<file path="src/rtl/gpio_arbiter.sv">
// rtl/gpio_arbiter.sv - two-master round-robin arbiter with watchdog for the gpio slave port
module gpio_arbiter #(
  parameter int TIMEOUT = 16
) (
  input  logic        clk,
  input  logic        rst,

  input  logic [31:0] m0_address,
  input  logic [31:0] m0_data_i,
  input  logic [3:0]  m0_wr,
  input  logic        m0_enable,
  output logic [31:0] m0_data_o,
  output logic        m0_ready,
  output logic        m0_error,

  input  logic [31:0] m1_address,
  input  logic [31:0] m1_data_i,
  input  logic [3:0]  m1_wr,
  input  logic        m1_enable,
  output logic [31:0] m1_data_o,
  output logic        m1_ready,
  output logic        m1_error,

  output logic [31:0] gpio_address,
  output logic [31:0] gpio_data_i,
  output logic [3:0]  gpio_wr,
  output logic        gpio_enable,
  input  logic [31:0] gpio_data_o,
  input  logic        gpio_ready
);

  // Counter wide enough to reach TIMEOUT-1; it is parked at all-ones rather than wrapping.
  localparam int              CW       = (TIMEOUT > 1) ? $clog2(TIMEOUT) : 1;
  localparam logic [CW-1:0]   CNT_LAST = CW'(TIMEOUT - 1);
  localparam logic [CW-1:0]   CNT_MAX  = '1;

  typedef enum logic [1:0] {
    S_IDLE   = 2'd0,
    S_ACCESS = 2'd1,
    S_DONE   = 2'd2
  } state_t;

  state_t        r_state;
  logic          r_grant;
  logic          r_last;
  logic [CW-1:0] r_cnt;

  logic          w_access;
  logic          w_timeout;
  logic          w_fire;
  logic          w_error;
  logic [31:0]   w_rdata;
  logic [3:0]    w_sel_wr;

  // Arbitration, access sequencing and watchdog counting.
  always_ff @(posedge clk or negedge rst) begin
    if (!rst) begin
      r_state <= S_IDLE;
      r_grant <= 1'b0;
      r_last  <= 1'b1;
      r_cnt   <= '0;
    end else begin
      case (r_state)
        S_IDLE: begin
          if (m0_enable || m1_enable) begin
            r_state <= S_ACCESS;
            r_cnt   <= '0;
            // A tie goes to whoever was not served last; otherwise the lone requester wins.
            if (m0_enable && m1_enable) begin
              r_grant <= ~r_last;
            end else begin
              r_grant <= m1_enable;
            end
          end
        end
        S_ACCESS: begin
          if (r_cnt != CNT_MAX) begin
            r_cnt <= r_cnt + 1'b1;
          end
          if (gpio_ready || w_timeout) begin
            r_state <= S_DONE;
          end
        end
        S_DONE: begin
          // Enable is low here so the slave can drop its registered ready before the next access.
          r_last  <= r_grant;
          r_state <= S_IDLE;
        end
        default: begin
          r_state <= S_IDLE;
        end
      endcase
    end
  end

  assign w_access  = (r_state == S_ACCESS);
  assign w_timeout = (r_cnt == CNT_LAST);
  // Slave ready takes priority over the watchdog when both land in the same cycle.
  assign w_fire    = w_access && (gpio_ready || w_timeout);
  assign w_error   = w_access && !gpio_ready && w_timeout;
  assign w_rdata   = (w_access && gpio_ready) ? gpio_data_o : 32'h0;
  assign w_sel_wr  = r_grant ? m1_wr : m0_wr;

  assign gpio_enable  = w_access;
  assign gpio_address = r_grant ? m1_address : m0_address;
  assign gpio_data_i  = r_grant ? m1_data_i  : m0_data_i;
  assign gpio_wr      = w_access ? w_sel_wr : 4'b0000;

  assign m0_ready  = w_fire  && !r_grant;
  assign m0_error  = w_error && !r_grant;
  assign m0_data_o = r_grant ? 32'h0 : w_rdata;

  assign m1_ready  = w_fire  && r_grant;
  assign m1_error  = w_error && r_grant;
  assign m1_data_o = r_grant ? w_rdata : 32'h0;

endmodule

</file>
<file path="config.mk">
export PLATFORM = ihp-sg13g2
export DESIGN_NAME = gpio_arbiter
export DESIGN_NICKNAME = d
export VERILOG_FILES = /design/src/rtl/gpio_arbiter.sv
export SDC_FILE = /design/constraint.sdc
export NUM_CORES = 1
export LEC_CHECK = 0
export CORE_UTILIZATION = 46
export CTS_BUF_LIST = sg13g2_buf_16
export CTS_CLUSTER_DIAMETER = 150
export CTS_CLUSTER_SIZE = 6
export DETAILED_ROUTE_END_ITERATION = 16
export DONT_BUFFER_PORTS = 1
export GPL_ROUTABILITY_DRIVEN = 0
export SYNTH_ARGS = -nofsm -noshare
export SYNTH_HDL_FRONTEND = slang
export SYNTH_SLANG_ARGS = --single-unit
</file>
<file path="constraint.sdc">
create_clock -name clk -period 1.65 [get_ports clk]
set_input_delay 0 -clock clk [delete_from_list [all_inputs] [get_ports clk]]
set_output_delay 0 -clock clk [all_outputs]
set_load 0.01 [all_outputs]
</file>
# == Word-level counts from Yosys, hierarchy flattened ==
# Index checks and enable logic that the tools add are counted.
# classes
n_addsub,1
n_eq_ne,7
n_mux,14
bitwise_logic,1
reduce_logical,18
# op_table
operator,n
two-way mux 32 bit,5
two-way mux 4 bit,4
logical AND 1 bit,9
one-hot mux 4 bit (2 select lines),1
adder 4 x 1 -> 4 bit (second input constant),1
equality test 4 bit (second input constant),1
two-way mux 2 bit,2
!= test 2 x 1 -> 1 bit (second input constant),2
!= test 4 bit (second input constant),1
one-hot mux 2 bit (2 select lines),1
AND reduction 2 bit,2
AND reduction 3 bit,1
equality test 2 x 1 -> 1 bit (second input constant),1
equality test 2 bit (second input constant),1
zero test 1 bit,2
zero test 2 bit,1
logical OR 1 bit,2
!= test 2 bit (second input constant),1
nonzero test 2 bit,1
two-way mux 1 bit,1
inverter 1 bit,1
# word_totals
register_bits,8
in_bits,173
out_inout_bits,137
elab_cells,45

# == Logic depth before layout (Yosys ltp) ==
# Gate-level depths: netlist of the first run.
# logic_depth
word_depth,4
mapped_depth,5

# == Worst setup path after synthesis of the first run ==
# No wires, ideal clock.
# synth_path
path_type,reg2reg
start,reg r_state[1]
end,reg r_cnt[2]
setup_time_ps,121
arrival_ps,678
slack_ps,850
path_stages_with_launch,5
path_buffers,0
cell_sequence,dfrbpq_1 nand2b_2 inv_1 a221oi_1 or3_1
# synth_between
elab_chain_len,3
# synth_lines
element,line_no,source
start: declaration,43,state_t r_state;
start signal: assignment,58,r_state <= S_IDLE;
start signal: assignment,66,r_state <= S_ACCESS;
start signal: assignment,81,r_state <= S_DONE;
equality test 2 x 1 -> 1 bit (*),--,
net gpio_enable,27,"output logic gpio_enable,"
!= test 2 x 1 -> 1 bit (no line) or nonzero test 2 bit (tied branches),--,
AND reduction 3 bit (no line),--,
end signal: assignment,78,r_cnt <= r_cnt + 1'b1;
end: declaration,46,logic [CW-1:0] r_cnt;
# The timed path passes the listed nets; every way through them passes the cells marked *.
# A chain may end at the register's enable or synchronous reset.

# == Worst setup path in the final report of the first run ==
# layout_path
start,reg r_grant
end,out gpio_address[4]
# layout_between
elab_chain_len,1
# layout_lines
element,line_no,source
start: declaration,44,logic r_grant;
start signal: assignment,70,r_grant <= ~r_last;
start signal: assignment,72,r_grant <= m1_enable;
two-way mux 32 bit,105,assign gpio_address = r_grant ? m1_address : m0_address;
end: declaration,24,"output logic [31:0] gpio_address,"
# No other way between the ends.

==> flow_summary.json, run 1 <==
{
  "status": "completed",
  "fin_setup_tns_ps": 0,
  "nets": 395,
  "die_h_um": 113.7,
  "arrival_ps": 1250,
  "routed_wl_mm": 12.21,
  "maxCapViolations": 0,
  "synthFlopType": "dfrbpq_1",
  "grt_pass1_wl_mm": 15.10,
  "start_kind": "flip-flop",
  "hp-start": "gpio_ready",
  "clockBufferDepth": 2,
  "powerDensity_nw_per_um2": 735.2,
  "drive_gt1_share_pct": 3.636,
  "clk_pin_slew_worst_paths_ps": 20,
  "num_vias": 1589,
  "vdd_ir_drop_max_uv": 5513,
  "r2r_cells": 4,
  "wl_per_cell_um": 55.50,
  "cts_root_buf": "buf_16",
  "seqCellArea_um2": 391.9,
  "cts_num_sinks": 8,
  "synth_cell_type_count": 23,
  "synth_commonest_cells": "67 x and2_1, 64 x mux2_1, 10 x nand2_1",
  "crit_required_ps": 1650,
  "post-route-min-period_ps": 1255,
  "io_buffers": 0,
  "avgSynthCellArea_um2": 13.90,
  "end_kind": "output pin",
  "grt_util_all_layers_pct": 11.09,
  "num_antenna_cells": 0,
  "path_max_fanout": 8,
  "cts_hold_buf": 3,
  "postCtsSetupRepairBufs": 0,
  "final_core_util_pct": 50.52,
  "fanout_violations": 0,
  "syn_to_final_growth_pct": 4.838,
  "dp_hpwl_mm": 11.46,
  "crit_type": "reg -> out",
  "antenna_found_initial": 0,
  "multi_input_area_um2": 2215,
  "cts_made_buffers": 3,
  "vias_per_cell": 7.223,
  "setup_violations": 0,
  "drt_iter0_drc": 80,
  "drc": 0,
  "io_pins": 310,
  "num_tap_cells": 0,
  "fin_worst_skew_ps": 0.2726,
  "ant_nets": 0,
  "coreArea_um2": 5915,
  "hp-class": "in -> reg",
  "fin_crit_sh_pct": 76.04,
  "grt_max_degree": 9,
  "clk_latency_ps": 120,
  "r2r_end": "r_grant",
  "htreeDepth": 1,
  "fp.dieW_um": 113.7,
  "worst_hold_path.num_cells": 2,
  "die_area_um2": 12930,
  "p_leak_nw": 201.0,
  "synth.most_common_cell": "and2_1",
  "timing.fmax_ghz": 0.7971,
  "start_util_pct": 48.19,
  "synthCells": 205,
  "nFillCells": 343,
  "syn_area_um2": 2850,
  "synth_seq_cells": 8,
  "r2r_slack_ps": 600,
  "finalMaxSlewViolations": 0,
  "grt_overflow": 0,
  "worst_hold_path.endpoint": "r_state[0]",
  "yosysTopAreaCell": "mux2_1",
  "hold_viol": 0,
  "tightest_slew_ps": 233.5,
  "cts_tree": "built",
  "yosys-top-cells-area": "mux2_1 41%, and2_1 21%, dfrbpq_1 14%, buf_8 5.8%, a21oi_1 2.5%",
  "synth_top_area_share_pct": 40.74,
  "row_count": 20,
  "rr_startpoint": "r_state[0]",
  "cts_resized": 0,
  "slew_headroom_pct": 90.69,
  "grt_pass1_vias": 1475,
  "rsz0062_at_grt": "false",
  "yosys_warnings": 1,
  "synth_nets": 378,
  "drtPass1Iterations": 4,
  "ys_seq_area_share_pct": 13.75
}
[power breakdown]
part	switching, W	internal (W)
combinational	0.000770	0.000674
clock	0.0000648	0.000264
sequential	0.0000532	0.000371
total	0.000888	0.00131
[cell type report]
class	count	share of cell area (%)
inverters	5	0.9107
multi-input cells	178	74.13
flip-flops and latches	8	13.11
repair buffers	26	7.286
clock buffers	3	4.554
[placed cells by master (no fill, tap or decap), types with 4 or more instances in the layout]
cell | synthesis | layout
a21oi_1 | 8 | 8
and2_1 | 67 | 67
buf_1 | 7 | 22
dfrbpq_1 | 8 | 8
inv_1 | 5 | 5
mux2_1 | 64 | 64
nand2_1 | 10 | 10
nor2_1 | 4 | 4
o21ai_1 | 4 | 4
[per-stage QoR]
step,total power [W],cells,cell area [um^2],hold WS [ps],worst slack (ps)
final,0.002197,220,2988,32.51,395.4
after global routing,0.002318,220,2988,34.49,315.9
after CTS,0.002201,220,2988,29.38,385.1
after detailed placement,0.001845,214,2803,48.61,518.1
after global placement,0.001829,214,2803,52.06,567.5
after floorplan,0.001647,205,2850,38.75,850.2
[cells by family (layout without fill, tap and decap cells)]
group | count (synthesis) | after routing | share of synthesized area, %
AND/OR/NAND/NOR | 98 | 98 | 31.32
multiplexers | 64 | 64 | 40.74
buffers and inverters | 19 | 34 | 8.530
AO/OA/AOI/OAI | 16 | 16 | 5.664
flip-flops | 8 | 8 | 13.75
[worst max-delay path by stage]
stage,to,slack (ps),depth (start not counted),from
after global placement,gpio_address[6],570,5,r_grant
after detailed placement,gpio_address[6],520,5,r_grant
after CTS,gpio_address[6],390,5,r_grant
after floorplan,r_cnt[2],850,4,r_state[1]
final,gpio_address[4],400,5,r_grant
after global routing,gpio_address[6],320,5,r_grant
[state kept, by name, summed over array words and instances (netlist names)]
name,count
r_cnt,4
r_state,2
r_grant,1
r_last,1
[worst max-delay path, cell delays in order, from the launching register on]
cell and delay, ps:
dfrbpq_1 200, buf_2 140, buf_1 100, buf_1 190, buf_1 250, mux2_1 250
[routing by layer]
metal | wire length, um | GRT usage, %
Metal4 | 288 | 0.6752
Metal3 | 5730 | 16.90
Metal2 | 6182 | 28.21
Metal5 | 10 | 0
Power figures use the tool's default switching activity.
==> run 2, diff against run 1 <==
Settings changed: ABC_AREA from default to 1.
Clock period 1.65 ns to 1.15 ns, I/O delays scaled along.
==> flow_summary.json, run 2 <==
{
  "yosys_warnings": 1,
  "synth.most_common_cell": "mux2_1",
  "pwr-share-clk_pct": 13.5,
  "nets": 466,
  "tightest_slew_ps": 255.8,
  "crit_cells": 7,
  "hp-start": "m1_enable",
  "setup_violations": 0,
  "r2r_slack_ps": 260,
  "grt_pass1_wl_mm": 17.20,
  "hold_viol": 1,
  "synth_nets": 419,
  "num_antenna_cells": 0,
  "path_max_fanout": 7,
  "syn_area_um2": 3190,
  "drt_iter0_drc": 101,
  "avgSynthCellArea_um2": 12.97,
  "drtPass1Iterations": 4,
  "switching_share_pct": 42.71,
  "holdWs_ps": -0.4415,
  "grt_pass1_vias": 1993,
  "rr_startpoint": "r_state[0]",
  "fin_worst_skew_ps": 0.2076,
  "hp-class": "in -> reg",
  "routed_wl_mm": 12.44,
  "io_pins": 310,
  "violations": "negative hold slack",
  "cts_tree": "built",
  "htreeDepth": 1,
  "finalMaxSlewViolations": 0,
  "drc": 0,
  "synth_commonest_cells": "64 x mux2_1, 41 x inv_1, 34 x nor3_1",
  "ys_seq_area_share_pct": 12.29,
  "worst_hold_path.num_cells": 2,
  "rsz0062_at_grt": "false",
  "grt_util_all_layers_pct": 11.25,
  "largest_reg_flops": 4,
  "reg_top3": "r_cnt (4), r_state (2)",
  "wl_per_cell_um": 42.74,
  "worst_hold_path.endpoint": "r_grant",
  "row_count": 21,
  "drive_gt1_share_pct": 24.40,
  "final_cell_mix": "64 x mux2_1, 41 x inv_1, 34 x nor3_1",
  "die_h_um": 118.3,
  "syn_to_final_growth_pct": 17.07,
  "crit_type": "reg -> out",
  "synthFlopType": "dfrbpq_1",
  "p_sw_w": 0.001494,
  "dp_hpwl_mm": 11.53,
  "path_cells": "inv_1, nor2_2, nand2_2, buf_4, buf_1, nor3_1, buf_2",
  "fin_ws_ps": 142.2,
  "clk_pin_slew_worst_paths_ps": 20,
  "vdd_ir_drop_max_uv": 12830,
  "coreArea_um2": 6554,
  "synth_top_area_share_pct": 36.41,
  "antenna_found_initial": 0,
  "fanout_violations": 0,
  "maxCapViolations": 0,
  "num_vias": 1844,
  "worst_path_max_delay_cell": "dfrbpq_1",
  "cts_num_sinks": 8,
  "start_util_pct": 48.67,
  "synth_seq_cells": 8,
  "fp.dieW_um": 118.3,
  "power_frac_comb_pct": 69.6,
  "vias_per_cell": 6.337,
  "fin_crit_sh_pct": 87.63,
  "top_register": "r_cnt",
  "clockBufferDepth": 2,
  "clk_latency_ps": 120,
  "p_leak_nw": 197.0,
  "layout.cells.most_common": "mux2_1",
  "io_buffers": 0,
  "arrival_ps": 1010,
  "cts_made_buffers": 3,
  "pre_cts_ws_ps": 154.8,
  "nFillCells": 385,
  "num_tap_cells": 0,
  "post-route-min-period_ps": 1008,
  "timing.fmax_ghz": 0.9923,
  "fin_setup_tns_ps": 0,
  "slowest_delay_ps": 180,
  "r2r_end": "r_cnt[1]",
  "crit_required_ps": 1150,
  "grt_overflow": 0,
  "r2r_cells": 6,
  "ant_nets": 0,
  "end_kind": "output pin",
  "crit_family": "buffers and inverters",
  "start_kind": "flip-flop",
  "status": "finished with violations",
  "p_int_w": 0.002003,
  "pwr-share-seq_pct": 16.9,
  "powerDensity_nw_per_um2": 936.5,
  "critPathBufInv": 4,
  "yosysTopAreaCell": "mux2_1",
  "cts_root_buf": "buf_16",
  "synthCells": 246,
  "grt_max_degree": 9,
  "synth_cell_type_count": 18,
  "final_core_util_pct": 56.98,
  "yosys-top-cells-area": "mux2_1 36%, nor3_2 15%, dfrbpq_1 12%, nor3_1 9.7%, inv_1 7.0%",
  "slew_headroom_pct": 89.80,
  "die_area_um2": 13990
}
-- run 2: cell count changes after synthesis, sizes merged, moves of 5 or more --
cell | before | now
nand3 | 1 | 6
inv | 5 | 42
o21ai | 4 | 9
and2 | 67 | 0
nor3 | 3 | 64
buf | 14 | 23
-- run 2: worst register-to-register path, delay by kind of cell, from the launching register on --
kind                   cells  stage delay [ps]
flip-flops                 1              180
buffers and inverters      2              240
AND/OR/NAND/NOR            4              360
-- run 2: layout make-up --
type	instances	area, um^2	area share, %
multi-input combinational	173	2342	62.73
clock buffer	3	136.1	3.644
inverter	42	230.4	6.171
sequential	8	393.7	10.54
timing repair buffer	65	631.4	16.91
-- run 2: power by group through the flow --
| stage | logic, W | registers (W) | clock network [W] |
|---|---|---|---|
| detailed placement | 0.00243 | 0.000594 | 0 |
| floorplan | 0.00186 | 0.000556 | 0 |
| finish | 0.00243 | 0.000592 | 0.000472 |
| CTS | 0.00244 | 0.000591 | 0.000476 |
| global placement | 0.00239 | 0.000591 | 0 |
| global route | 0.00263 | 0.000608 | 0.000491 |
-- run 2: cells by family after synthesis --
group                  after synthesis  share of synthesized area (%)
AND/OR/NAND/NOR                     93                          32.48
buffers and inverters               65                          14.28
multiplexers                        64                          36.41
AO/OA/AOI/OAI                       16                          4.551
flip-flops                           8                          12.29
-- run 2: per-layer routing --
layer | wire length [um] | global-route usage (%) | vias to the layer above
Metal2 | 6627 | 28.39 | 882
Metal5 | 22 | 0 | -
Metal1 | - | - | 928
Metal3 | 5608 | 17.90 | 32
Metal4 | 178 | 0 | 2
-- run 2: per-stage QoR --
stage | instances | power [W] | hold slack [ps] | cell area, um^2
2_1_floorplan | 246 | 0.002417 | 81.05 | 3190
3_3_place_gp | 285 | 0.002979 | 87.09 | 3547
3_5_place_dp | 285 | 0.003021 | 86.36 | 3547
4_1_cts | 290 | 0.003512 | 7.791 | 3716
5_1_grt | 291 | 0.003729 | 12.65 | 3734
6_report | 291 | 0.003497 | -0.4415 | 3734
-- run 2: worst max path at each step --
| stage | end | slack [ps] | from |
|---|---|---|---|
| 6_report | m0_data_o[10] | 140 | r_state[0] |
| 5_1_grt | m0_data_o[10] | 20 | r_state[0] |
| 4_1_cts | gpio_data_i[29] | 20 | r_grant |
| 3_5_place_dp | gpio_data_i[28] | 150 | r_grant |
| 3_3_place_gp | gpio_data_i[28] | 170 | r_grant |
| 2_1_floorplan | r_state[0] | 420 | r_state[0] |
-- run 2: timing repair --
item	CTS	global route
setup buffers	0	1
endpoints found under the hold margin	9	0
hold buffers	2	0
gates resized for setup	0	2
setup endpoints to repair	0	12
==> run 3, diff against run 2 <==
Settings changed: CELL_PAD_IN_SITES_DETAIL_PLACEMENT from default to 0, CELL_PAD_IN_SITES_GLOBAL_PLACEMENT from default to 1, CORE_UTILIZATION 46 to 37, PLACE_DENSITY_LB_ADDON from default to 0.1.
==> flow_summary.json, run 3 (synthesized netlist as in run 2, its figures left out) <==
{
  "io_pins": 310,
  "grt_pass1_wl_mm": 17.82,
  "fin_worst_skew_ps": 0.2819,
  "dp_hpwl_mm": 12.45,
  "clk_latency_ps": 120,
  "slew_headroom_pct": 89.39,
  "p_int_w": 0.002337,
  "drtPass1Iterations": 4,
  "final_area_um2": 4117,
  "arrival_ps": 1070,
  "pwr-share-seq_pct": 14.6,
  "hp-class": "in -> reg",
  "stdcell_count": 311,
  "post-route-min-period_ps": 1066,
  "tightest_slew_ps": 266.0,
  "nFillCells": 486,
  "slowest_delay_ps": 200,
  "num_tap_cells": 0,
  "drive_gt1_share_pct": 31.83,
  "cts_made_buffers": 3,
  "fin_crit_sh_pct": 92.70,
  "num_antenna_cells": 0,
  "end_kind": "output pin",
  "ant_nets": 0,
  "top_register": "r_cnt",
  "path_max_fanout": 8,
  "clk_pin_slew_worst_paths_ps": 20,
  "maxCapViolations": 0,
  "crit_family": "buffers and inverters",
  "power_frac_comb_pct": 73.2,
  "nets": 486,
  "grt_util_all_layers_pct": 10.11,
  "multi_input_area_um2": 2373,
  "path_common_cell": "buf_8",
  "clockBufferDepth": 2,
  "hp-start": "m1_enable",
  "die_h_um": 127.9,
  "htreeDepth": 1,
  "drt_iter0_drc": 196,
  "fanout_violations": 0,
  "final_cell_mix": "63 x mux2_1, 41 x inv_1, 37 x buf_2",
  "crit_type": "reg -> out",
  "largest_reg_flops": 4,
  "switching_share_pct": 40.87,
  "worst_path_max_delay_cell": "dfrbpq_2",
  "grt_max_degree": 9,
  "critPathBufInv": 7,
  "row_count": 24,
  "cts_tree": "built",
  "hold_viol": 0,
  "start_util_pct": 38.15,
  "grt_overflow": 0,
  "drc": 0,
  "holdWs_ps": 6.243,
  "post_dp_cell_area_um2": 3651,
  "start_kind": "flip-flop",
  "p_leak_nw": 296.9,
  "crit_required_ps": 1150,
  "pwr-share-clk_pct": 12.2,
  "coreArea_um2": 8361,
  "dp_cells": 304,
  "status": "completed",
  "powerDensity_nw_per_um2": 960.4,
  "io_buffers": 0,
  "vias_per_cell": 6.370,
  "rr_startpoint": "r_state[0]",
  "num_vias": 1981,
  "routed_wl_mm": 13.78,
  "reg_top3": "r_cnt (4), r_state (2)",
  "finalMaxSlewViolations": 0,
  "antenna_found_initial": 0,
  "die_area_um2": 16350,
  "vdd_ir_drop_max_uv": 3773,
  "cts_num_sinks": 8,
  "layout.cells.most_common": "mux2_1",
  "p_sw_w": 0.001616,
  "syn_to_final_growth_pct": 29.07,
  "timing.fmax_ghz": 0.9381,
  "setup_violations": 0,
  "fp.dieW_um": 127.9,
  "path_cells": "buf_8, buf_16, buf_8, buf_8, buf_8, buf_8, buf_16, mux2_1",
  "seqCellArea_um2": 393.7,
  "cts_root_buf": "buf_16",
  "grt_pass1_vias": 1968,
  "crit_start": "r_grant",
  "wl_per_cell_um": 44.30
}
==> run 3: worst reg2reg max path: stages (launching register included) <==
cell and delay, ps:
dfrbpq_1 180, inv_1 50, nor2_2 80, buf_1 80
buf_1 180, nand2_1 170, o21ai_1 130
==> run 3: timing repair <==
item / in CTS / in global routing
endpoints found under the setup margin: 75 / 31
setup buffers: 0 / 3
hold endpoints to repair: 9 / 0
pin swaps: 0 / 3
hold buffers: 2 / 0
gates resized for setup: 40 / 10
==> run 3: through the flow <==
stage	setup TNS [ps]	power (W)	util, %	worst slack (ps)
floorplan	0	0.002417	-	416.9
global placement	-8862	0.002946	43.49	-571.3
detailed placement	-12120	0.002996	43.66	-668.0
CTS	0	0.003866	48.37	16.11
global route	-2.290	0.004193	49.24	-2.290
finish	0	0.003954	49.24	83.97
==> run 3: final cells by class <==
cell class	count	share of cell area [%]
clock buffers	3	3.305
flip-flops and latches	8	9.564
inverters	42	5.597
multi-input cells	173	57.65
repair buffers	85	23.89
==> run 3: layer usage <==
layer   global-route usage, %  routed length, um
Metal5                      0                  0
Metal4                 0.4689                241
Metal3                  16.60               6917
Metal2                  24.27               6618
==> run 3: power groups by stage <==
| stage | Combinational, W | Clock [W] | Sequential (W) |
|---|---|---|---|
| finish | 0.00289 | 0.000481 | 0.000578 |
| global route | 0.00311 | 0.000502 | 0.000586 |
| CTS | 0.00281 | 0.000485 | 0.000573 |
| detailed placement | 0.00243 | 0 | 0.000568 |
| global placement | 0.00238 | 0 | 0.000565 |
| floorplan | 0.00186 | 0 | 0.000556 |
==> run 3: worst paths after layout <==
| check | to | slack (ps) | cells after the start |
|---|---|---|---|
| worst max-delay path | gpio_data_i[7] | 80 | 8 |
| worst min-delay path | r_grant | 6 | 2 |
| worst max register to register | r_state[0] | 140 | 6 |
| worst min register to register | r_last | 290 | 2 |
| max in group asynchronous | r_cnt[3] | 560 | 1 |
| min in group asynchronous | r_cnt[0] | 560 | 1 |
